===== config.mk =====
export PLATFORM = asap7
export DESIGN_NAME = fsk_symbol_ctrl
export DESIGN_NICKNAME = d
export VERILOG_FILES = /design/src/rtl/fsk_symbol_ctrl.sv
export SDC_FILE = /design/constraint.sdc
export NUM_CORES = 1
export LEC_CHECK = 0
export BUFFER_PORTS_ARGS = -buffer_cell BUFx3_ASAP7_75t_R
export CAP_MARGIN = 20
export CORE_AREA = 1 1 12.4 12.6
export CORNER = TC
export CTS_CLUSTER_DIAMETER = 5
export DETAILED_ROUTE_END_ITERATION = 16
export DIE_AREA = 0 0 13.4 13.6
export PLACE_DENSITY_LB_ADDON = 0.25
export SLEW_MARGIN = 20
export SYNTH_ARGS = -nofsm -noshare
export SYNTH_HDL_FRONTEND = slang
export SYNTH_SLANG_ARGS = --single-unit

===== constraint.sdc =====
# times in ps, capacitances in fF
create_clock -name sys_clk -period 740 [get_ports sys_clk]
set_clock_uncertainty 5 [all_clocks]
set_input_delay 148 -clock sys_clk [delete_from_list [all_inputs] [get_ports sys_clk]]
set_output_delay 148 -clock sys_clk [all_outputs]
set_load 2 [all_outputs]

===== src/rtl/fsk_symbol_ctrl.sv =====
// -----------------------------------------------------------------------------
// fsk_symbol_ctrl
// Symbol scheduler for the FSK2 transmitter. Incoming data bits are buffered
// in a small FIFO. For each bit, the block restarts the matching dds_sine tone
// generator with a one-cycle pulse (space = 0, mark = 1). It then holds the
// output-mux select for SYM_CLKS cycles. An optional idle gap of GAP_CLKS
// cycles can follow each symbol.
//
// State table
//   state   | meaning
//   --------+-----------------------------------------------------------
//   ST_IDLE | waiting for enable with at least one bit buffered
//   ST_LOAD | one cycle; pops the head bit and arms the first SEND cycle
//   ST_SEND | tone selected for SYM_CLKS cycles; chains to the next bit
//           | directly when there is no gap
//   ST_GAP  | GAP_CLKS idle cycles; tx_active low, tone_sel held
//
// Ports
//   sys_clk, sys_rst_n  clock (rising edge) and async active-low reset
//   enable              run permission, sampled on symbol boundaries
//   bit_valid/bit_data  upstream bit stream; bit_ready is the FIFO accept
//   tone0/1_toggle      restart pulses to the space/mark dds_sine
//   tone_sel            output-mux select, 0 = space, 1 = mark
//   tx_active           high on every SEND cycle
//   sym_done            one-cycle pulse after each completed symbol
//   underrun            one-cycle pulse when a symbol ends enabled but starved
//   fifo_level          current FIFO occupancy
// -----------------------------------------------------------------------------
module fsk_symbol_ctrl #(
    parameter int unsigned SYM_CLKS = 200,
    parameter int unsigned GAP_CLKS = 0,
    parameter int unsigned DEPTH    = 4
) (
    input  logic                     sys_clk,
    input  logic                     sys_rst_n,
    input  logic                     enable,
    input  logic                     bit_valid,
    input  logic                     bit_data,
    output logic                     bit_ready,
    output logic                     tone0_toggle,
    output logic                     tone1_toggle,
    output logic                     tone_sel,
    output logic                     tx_active,
    output logic                     sym_done,
    output logic                     underrun,
    output logic [$clog2(DEPTH):0]   fifo_level
);

    localparam int unsigned AW       = $clog2(DEPTH);
    localparam int unsigned LW       = AW + 1;
    localparam logic [15:0] SYM_LAST = 16'(SYM_CLKS);
    localparam logic [15:0] GAP_LAST = 16'(GAP_CLKS);
    localparam logic        HAS_GAP  = (GAP_CLKS != 0);

    typedef enum logic [1:0] {
        ST_IDLE = 2'd0,
        ST_LOAD = 2'd1,
        ST_SEND = 2'd2,
        ST_GAP  = 2'd3
    } state_t;

    state_t            state;
    logic [15:0]       sym_cnt;
    logic [15:0]       gap_cnt;

    logic [DEPTH-1:0]  mem;
    logic [AW-1:0]     wr_ptr;
    logic [AW-1:0]     rd_ptr;

    logic              push;
    logic              pop;
    logic              have_data;
    logic              sym_end;
    logic              chain;
    logic              head;

    assign bit_ready = (fifo_level != LW'(DEPTH));
    assign push      = bit_valid & bit_ready;
    // Decisions use the registered level, so a push in the same cycle does not count.
    assign have_data = (fifo_level != '0);
    assign sym_end   = (state == ST_SEND) && (sym_cnt == SYM_LAST);
    // Back-to-back symbol: pop the next bit on the last SEND cycle, with no dead cycle.
    assign chain     = sym_end && !HAS_GAP && enable && have_data;
    assign pop       = (state == ST_LOAD) || chain;
    assign head      = mem[rd_ptr];

    always_ff @(posedge sys_clk) begin
        if (push) begin
            mem[wr_ptr] <= bit_data;
        end
    end

    always_ff @(posedge sys_clk or negedge sys_rst_n) begin
        if (!sys_rst_n) begin
            wr_ptr     <= '0;
            rd_ptr     <= '0;
            fifo_level <= '0;
        end else begin
            if (push) begin
                wr_ptr <= wr_ptr + 1'b1;
            end
            if (pop) begin
                rd_ptr <= rd_ptr + 1'b1;
            end
            unique case ({push, pop})
                2'b10:   fifo_level <= fifo_level + 1'b1;
                2'b01:   fifo_level <= fifo_level - 1'b1;
                default: fifo_level <= fifo_level;
            endcase
        end
    end

    always_ff @(posedge sys_clk or negedge sys_rst_n) begin
        if (!sys_rst_n) begin
            state        <= ST_IDLE;
            sym_cnt      <= '0;
            gap_cnt      <= '0;
            tone0_toggle <= 1'b0;
            tone1_toggle <= 1'b0;
            tone_sel     <= 1'b0;
            tx_active    <= 1'b0;
            sym_done     <= 1'b0;
            underrun     <= 1'b0;
        end else begin
            tone0_toggle <= 1'b0;
            tone1_toggle <= 1'b0;
            sym_done     <= 1'b0;
            underrun     <= 1'b0;

            unique case (state)
                ST_IDLE: begin
                    tx_active <= 1'b0;
                    if (enable && have_data) begin
                        state <= ST_LOAD;
                    end
                end

                ST_LOAD: begin
                    state        <= ST_SEND;
                    sym_cnt      <= 16'd1;
                    tone_sel     <= head;
                    tone1_toggle <= head;
                    tone0_toggle <= ~head;
                    tx_active    <= 1'b1;
                end

                ST_SEND: begin
                    if (!sym_end) begin
                        sym_cnt <= sym_cnt + 16'd1;
                    end else begin
                        sym_done <= 1'b1;
                        if (HAS_GAP) begin
                            state     <= ST_GAP;
                            gap_cnt   <= 16'd1;
                            tx_active <= 1'b0;
                        end else if (chain) begin
                            sym_cnt      <= 16'd1;
                            tone_sel     <= head;
                            tone1_toggle <= head;
                            tone0_toggle <= ~head;
                        end else begin
                            state     <= ST_IDLE;
                            tx_active <= 1'b0;
                            underrun  <= enable;
                        end
                    end
                end

                ST_GAP: begin
                    tx_active <= 1'b0;
                    if (gap_cnt != GAP_LAST) begin
                        gap_cnt <= gap_cnt + 16'd1;
                    end else if (enable && have_data) begin
                        state <= ST_LOAD;
                    end else begin
                        state <= ST_IDLE;
                    end
                end

                default: state <= ST_IDLE;
            endcase
        end
    end

endmodule


* After elaboration in Yosys (flattened, before gate mapping)
Index checks and enable logic that the tools add are counted.
Cells by class: $add $sub $neg 6, magnitude comparators 3, eq/ne operators 13, mux-type cells 32, bitwise logic cells 2, reductions and logical operators 17
Operators with widths (number):
- adder 16 x 1 -> 16 bit (second input constant) | 2
- two-way mux 16 bit | 2
- case mux 16 bit (2 select lines) | 1
- equality test 16 x 8 -> 1 bit (second input constant) | 1
- two-way mux 1 bit | 16
- nonzero test 16 bit | 1
- inequality test 2 bit (second input constant) | 5
- two-way mux 2 bit | 4
- case mux 2 bit (4 select lines) | 1
- equality test 2 bit (second input constant) | 3
- less-than comparator 2 x 3 -> 1 bit (second input constant) | 2
- inequality test 3 bit (second input constant) | 2
- case mux 1 bit (2 select lines) | 3
- case mux 3 bit (2 select lines) | 1
- AND reduction 2 bit | 3
- logical AND 1 bit | 5
- adder 2 x 1 -> 2 bit (second input constant) | 2
- bitwise mux 4 bit | 1
- equality test 2 x 1 -> 1 bit (second input constant) | 2
- AND reduction 4 bit | 1
- nonzero test 2 bit | 2
- adder 3 x 1 -> 3 bit (second input constant) | 1
- case mux 1 bit (3 select lines) | 1
- AND reduction 3 bit | 1
- 10 further kinds | 10
Word-level totals: bits in registers 51, input bits 5, logic and storage cells 86

* Depth between registers and ports, before layout
Gate-level depths: netlist of the first run.
word-level depth 7, mapped depth 7, depth with buffers taken out 5

* Worst setup path before layout of the first run
OpenSTA, ideal clock, no wires.
path kind register to register, start register state[0], end register gap_cnt[13], library setup time 18.9 ps, arrival 335.7 ps, required time 716.1 ps, path slack 380.4 ps, cell stages (with the launch flop) 7, period minus slack after synthesis 359.6 ps, cell sequence DFFASRHQNx1 BUFx4f OR5x1 OR5x1 OR4x1 OR4x1 XOR2x2
On the way: cells in the longest elaborated chain, start to end 2
Ends and longest elaborated chain:
- start: declaration | line 62 | state_t state;
- start signal: assignment | line 115 | state <= ST_IDLE;
- start signal: assignment | line 134 | state <= ST_LOAD;
- start signal: assignment | line 139 | state <= ST_SEND;
- equality test 2 bit | line 130 | unique case (state)
- AND reduction 2 bit (no source line)
- end signal: assignment | line 172 | gap_cnt <= gap_cnt + 16'd1;
- end: declaration | line 64 | logic [15:0] gap_cnt;
No other way between the ends. A chain may end at the register's enable or synchronous reset.

* Final worst setup path of the first run
start register state[1], end register gap_cnt[13]
Same word-level chain as after synthesis.

==> flow_summary.yaml, run 1 <==
outcome:
  outcome: "complete, no violations"
detailed_routing:
  drc_errors: 0
  dr_wl_m4_um: 32
  viasPerCell: 6.09
  vias: 2337
  m2_length_um: 254
  wirelength_um: 584
  wl_m3_um: 284
  ant_nets: 0
  wire_per_inst_um: 1.52
  route.top_layer_used: "M5"
  drt_iter0_markers: 101
  first_pass_iters: 3
worst_setup_path:
  worstPathRequired_ps: 777
  critPathCaptureType: "register"
  critical_path_class: "register to register"
  cp-start-kind: "register"
  critPathMaxFanout: 9
  arrival_ps: 426
final_layout:
  fin_area_um2: 44.3
  final_cell_mix: "47 x DFFASRHQNx1, 47 x TIEHIx1, 19 x INVx1"
  post-route-util: 0.344
  layout-drive-gt1-share: 0.270
  n_antenna_cell: 0
  stdcell_count: 384
  syn2layout_area_growth_pct: 16.1
  nets: 304
clocking:
  cts-buffers-inserted: 5
  clk_pin_slew_worst_paths_ps: 27
  cts.path.max_buffers: 2
  postCtsHoldBufs: 0
  cts_tree: "done"
  cts_num_sinks: 51
  clock_latency_ps: 58
  cts.repair.resized: 0
  root_buffer: "BUFx4"
  cts_setup_buffers: 0
  htree_num_levels: 2
pwr:
  p_leak_nw: 32.3
  p_switching_mw: 0.0550
  p_int_mw: 0.112
  powerDensity_nw_per_um2: 3780
  seqPwrFrac: 0.450
  swShare: 0.328
  power_frac_comb: 0.267
  clockPowerShare: 0.283
  ir_worst_vdd_mv: 1.39
global_routing:
  grt_pass1_wl_mm: 1.01
  grt_usage: 0.0424
  grt.overflow.total: 0
  grt_max_degree: 48
  grt_pass1_vias: 2098
run:
  drv_cap: 0
sta:
  final.setup.tns_ps: 0
  finalHoldViolations: 0
  slew_viol_final: 0
  final.min_clock_period_ps: 388
  maxSlewHeadroom: 0.548
  fmax_mhz: 2570
  fin_crit_sh: 0.525
  hold_slack_ps: 51.6
  rsz0062_at_grt: "false"
  setup_violations: 0
  tightest_slew_ps: 145
logic_synthesis:
  synth_cell_types: 30
  yosys-top-cells-area: "DFFASRHQNx1 47%, XOR2x2 5.9%, XNOR2x2 3.8%"
  synth.top_cell.area_share: 0.467
  async_reset_ff_frac: 0.922
  synth_warnings: 1
  yosys_most_used_dff: "DFFASRHQNx1"
  ys_ff_latch: 51
  syn_inst: 238
  synth_area_per_cell_um2: 0.160
  seq_area_frac_synth: 0.498
  syn_area_um2: 38.1
  synth_top_area_cell: "DFFASRHQNx1"
floorplan:
  die_x_um: 13.4
  initial_utilization: 0.297
  die-area_um2: 182
  rows: 42
  core-area_um2: 129
  io-pin-count: 15
  die_height_um: 13.6
hold_path:
  worstHoldPathType: "register to register"
place:
  placed_cell_area_um2: 43.3
  gp_congestion: 0.525
  portBuffers: 14
  dp.cells: 376
  dp_hpwl_um: 414
==> state kept, by name, indices dropped and copies added (netlist names) <==
signal        flops
fifo_level        3
gap_cnt          16
mem               4
rd_ptr            2
state             2
sym_cnt          16
sym_done          1
tone0_toggle      1
tone1_toggle      1
tone_sel          1
tx_active         1
underrun          1
wr_ptr            2
==> critical path, cell delays in order, from the launching register on <==
cell and delay (ps):
DFFASRHQNx1 95, OR5x1 66, OR5x1 65, OR4x1 61, OR4x1 45, XOR2x2 34
==> cell usage after synthesis, drive strengths merged (2+ instances only) <==
master,count
AND3,14
XNOR2,9
BUF,6
NAND2,10
AOI21,4
DFFHQN,4
NOR3,4
NOR2,10
OR2,10
DFFASRHQN,47
AND4,7
OA211,5
AOI211,2
AND5,3
OR5,5
OR4,6
OAI21,12
OA21,7
OR3,16
INV,19
OA31,2
XOR2,14
AND2,12
AO21,6
==> area by class of cell <==
type | instances | area, um2
fillers | 615 | 84.3
flip-flops and latches | 51 | 19.0
multi-input cells | 161 | 17.8
well taps | 84 | 2.45
tie cells | 47 | 2.06
repair buffers | 14 | 1.22
clock buffers | 8 | 0.933
inverters | 19 | 0.831
==> metrics by stage <==
stage	total power, mW	setup slack, ps
final	0.167	352
after global routing	0.175	341
after CTS	0.169	351
after detailed placement	0.122	356
after global placement	0.122	359
after floorplan	0.113	380
==> power by group through the flow <==
| stage | sequential, mW | clock [mW] | combinational (mW) |
|---|---|---|---|
| global placement | 0.0773 | 0 | 0.0449 |
| detailed placement | 0.0775 | 0 | 0.0449 |
| finish | 0.0753 | 0.0474 | 0.0446 |
| global route | 0.0761 | 0.0508 | 0.0479 |
| floorplan | 0.0745 | 0 | 0.0385 |
| CTS | 0.0755 | 0.0486 | 0.0451 |
==> per-layer routing <==
metal / vias to the layer above / track usage
M3: 75 / 0.0817
M1: 900 / -
M7: - / 0
M4: 15 / 0.0141
M6: 0 / 0
M2: 1347 / 0.103
M5: 0 / 0.00816
==> cells by family after synthesis <==
group,count (synthesis),share of synthesized area
buffers and inverters,25,0.0348
and+or+nand+nor,97,0.241
other,1,0.00115
xor gates and xnor gates,23,0.0967
AOI/OAI and AO/OA,41,0.128
DFF,51,0.498
==> final timing paths <==
check,cells after the start,slack [ps],start,endpoint
worst max-delay path,5,352,state[1],gap_cnt[13]
worst min-delay path,1,52,tone_sel,tone_sel
worst max register to register,5,352,state[1],gap_cnt[13]
worst min register to register,1,52,tone_sel,tone_sel
max in group asynchronous,1,593,sys_rst_n,rd_ptr[1]
min in group asynchronous,1,101,sys_rst_n,gap_cnt[5]
No activity file was read; power rests on OpenSTA's default activity.
==> run 2, diff against run 1 <==
--- a/config.mk
+++ b/config.mk
@@ -5,13 +5,14 @@
 export SDC_FILE = /design/constraint.sdc
 export NUM_CORES = 1
 export LEC_CHECK = 0
+export ABC_AREA = 1
 export BUFFER_PORTS_ARGS = -buffer_cell BUFx3_ASAP7_75t_R
 export CAP_MARGIN = 20
-export CORE_AREA = 1 1 12.4 12.6
+export CORE_AREA = 1 1 13.3 13.5
 export CORNER = TC
 export CTS_CLUSTER_DIAMETER = 5
 export DETAILED_ROUTE_END_ITERATION = 16
-export DIE_AREA = 0 0 13.4 13.6
+export DIE_AREA = 0 0 14.3 14.5
 export PLACE_DENSITY_LB_ADDON = 0.25
 export SLEW_MARGIN = 20
 export SYNTH_ARGS = -nofsm -noshare
==> constraint.sdc (replaced) <==
# times in ps, capacitances in fF
create_clock -name sys_clk -period 360 [get_ports sys_clk]
set_clock_uncertainty 5 [all_clocks]
set_input_delay 72 -clock sys_clk [delete_from_list [all_inputs] [get_ports sys_clk]]
set_output_delay 72 -clock sys_clk [all_outputs]
set_load 2 [all_outputs]
==> run 2 against run 1 <==
  * Flip-flop and latch count unchanged
  * Critical path type unchanged
  * Critical endpoint is now sym_cnt[10]
  * Synthesized cell count grew 29%
  * Utilization fell by 0.75 points
  * Sequential power rose to 2.8 times the previous value
==> flow_summary.yaml, run 2 <==
pwr:
  p_leak_nw: 33.6
  ir_worst_vdd_mv: 2.29
  powerDensity_nw_per_um2: 11500
final_layout:
  nets: 382
  fin_area_um2: 51.3
  regArea_um2: 19.0
  largestRegisters: "gap_cnt x16, sym_cnt x16, mem x4"
  layout-drive-gt1-share: 0.233
  stdcell_count: 470
  nFillCells: 731
  n_antenna_cell: 0
  final_cell_mix: "47 x NAND2x1, 47 x DFFASRHQNx1, 47 x TIEHIx1"
  multi_input_area_um2: 22.6
  syn2layout_area_growth_pct: 16.0
detailed_routing:
  ant_nets: 0
  wire_per_inst_um: 1.40
  wl_m3_um: 325
  dr_wl_m4_um: 31
  m2_length_um: 287
  vias: 2598
  drt_iter0_markers: 42
  wirelength_um: 658
  drc_errors: 0
  first_pass_iters: 2
  viasPerCell: 5.53
hold_path:
  worstHoldPathType: "input port to register"
  worstHoldStart: "enable"
  hold_end: "underrun"
  hold_depth: 2
floorplan:
  die_height_um: 14.5
  core-area_um2: 152
  rows: 46
  die_x_um: 14.3
  io-pin-count: 15
  die-area_um2: 207
  initial_utilization: 0.290
clocking:
  postCtsHoldBufs: 0
  clk_pin_slew_worst_paths_ps: 31
  cts.repair.resized: 0
  cts-buffers-inserted: 5
  cts_tree: "done"
  cts_setup_buffers: 0
  clock_latency_ps: 60
  cts_num_sinks: 51
  cts.path.max_buffers: 2
  root_buffer: "BUFx4"
  htree_num_levels: 2
run:
  drv_cap: 0
worst_setup_path:
  cp-start-kind: "register"
  arrival_ps: 367
  crit_start: "state[0]"
  timing.rr.end: "sym_cnt[10]"
  worstPathRequired_ps: 399
  reg2reg_slack_ps: 31
  critPathCaptureType: "register"
  reg2regPathDepth: 8
  r2r_start: "state[0]"
  critPathMaxFanout: 12
  critical_path_class: "register to register"
sta:
  fin_crit_sh: 0.913
  slew_viol_final: 0
  tightest_slew_ps: 149
  setup_violations: 0
  rsz0062_at_grt: "false"
  final.min_clock_period_ps: 329
  final.setup.tns_ps: 0
  fmax_mhz: 3040
  maxSlewHeadroom: 0.535
  finalHoldViolations: 0
  setup_ws_ps: 31.4
logic_synthesis:
  syn_inst: 308
  synth_warnings: 1
  ys_ff_latch: 51
  yosys_most_used_dff: "DFFASRHQNx1"
  synth.top_cell.area_share: 0.403
  synth_cell_types: 31
  synth_top_area_cell: "DFFASRHQNx1"
  yosys-top-cells-area: "DFFASRHQNx1 40%, NAND2x1 9.3%, XOR2x2 7.3%"
  synthTopCellsByCount: "47 x DFFASRHQNx1, 47 x NAND2x1, 42 x INVx1"
  synth_area_per_cell_um2: 0.143
  syn_area_um2: 44.2
  seq_area_frac_synth: 0.430
  async_reset_ff_frac: 0.922
global_routing:
  gr-usage-m4: 0.0115
  m2_usage: 0.0942
  grt_max_degree: 48
  grt_busiest_layer: "M2"
  grt.overflow.total: 0
  grt_usage: 0.0415
  grt_pass1_vias: 2427
  grt_pass1_wl_mm: 1.13
  use_m3: 0.0828
place:
  placed_cell_area_um2: 50.3
  gp_congestion: 0.506
  place_ws_ps: 37.0
  portBuffers: 14
  dp.cells: 462
  dp_hpwl_um: 512
outcome:
  outcome: "complete, no violations"
## run 2: cells by family (layout without fill, tap and decap cells)
logic type | count (synthesis) | after routing | synth area share
other | 1 | 47 | 0.000990
buffers and inverters | 52 | 76 | 0.0577
AOI/OAI and AO/OA | 50 | 50 | 0.124
and+or+nand+nor | 133 | 133 | 0.311
DFF | 51 | 51 | 0.430
xor gates and xnor gates | 21 | 21 | 0.0765
## run 2: critical path, cell delays in order (launching register included)
cell and delay (ps):
DFFASRHQNx1 97, NAND2x2 37, INVx1 26, NOR2x1 23, INVx2 13, OAI21x1 30
NOR2x2 27, NAND2x1 21, AND3x2 30
## run 2: routing by layer
metal	vias up	share of wire
M2	1464	0.44
M3	72	0.49
M7	-	0
M5	0	0.021
M6	0	0
M1	1049	-
M4	13	0.047
## run 2: where the power goes
group / leakage (nW) / switching [mW] / internal (mW)
clock: 0.927 / 0.0594 / 0.0304
sequential: 7.98 / 0.0383 / 0.174
combinational: 24.7 / 0.167 / 0.119
total: 33.6 / 0.265 / 0.324
## run 2: final cells by class
| cell class | count | share of cell area |
|---|---|---|
| Clock inverter | 3 | 0.00967 |
| Timing Repair Buffer | 18 | 0.0307 |
| Sequential cell | 51 | 0.370 |
| Multi-Input combinational cell | 204 | 0.441 |
| Tie cell | 47 | 0.0401 |
| Inverter | 50 | 0.0458 |
| Clock buffer | 5 | 0.00995 |
| Tap cell | 92 | 0.0523 |
## run 2: worst max path at each step
stage,slack (ps),endpoint
6_report,31,sym_cnt[10]
5_1_grt,19,sym_cnt[10]
4_1_cts,32,sym_cnt[10]
3_5_place_dp,37,sym_cnt[10]
3_3_place_gp,44,sym_cnt[10]
2_1_floorplan,62,sym_cnt[10]
## run 2: per-stage QoR
stage | total power, mW | util | hold slack [ps]
floorplan | 0.457 | - | 45.8
detailed placement | 0.506 | 0.330 | 57.3
global route | 0.616 | 0.337 | 15.7
CTS | 0.596 | 0.337 | 17.7
finish | 0.589 | 0.337 | 19.2
global placement | 0.504 | 0.330 | 58.3
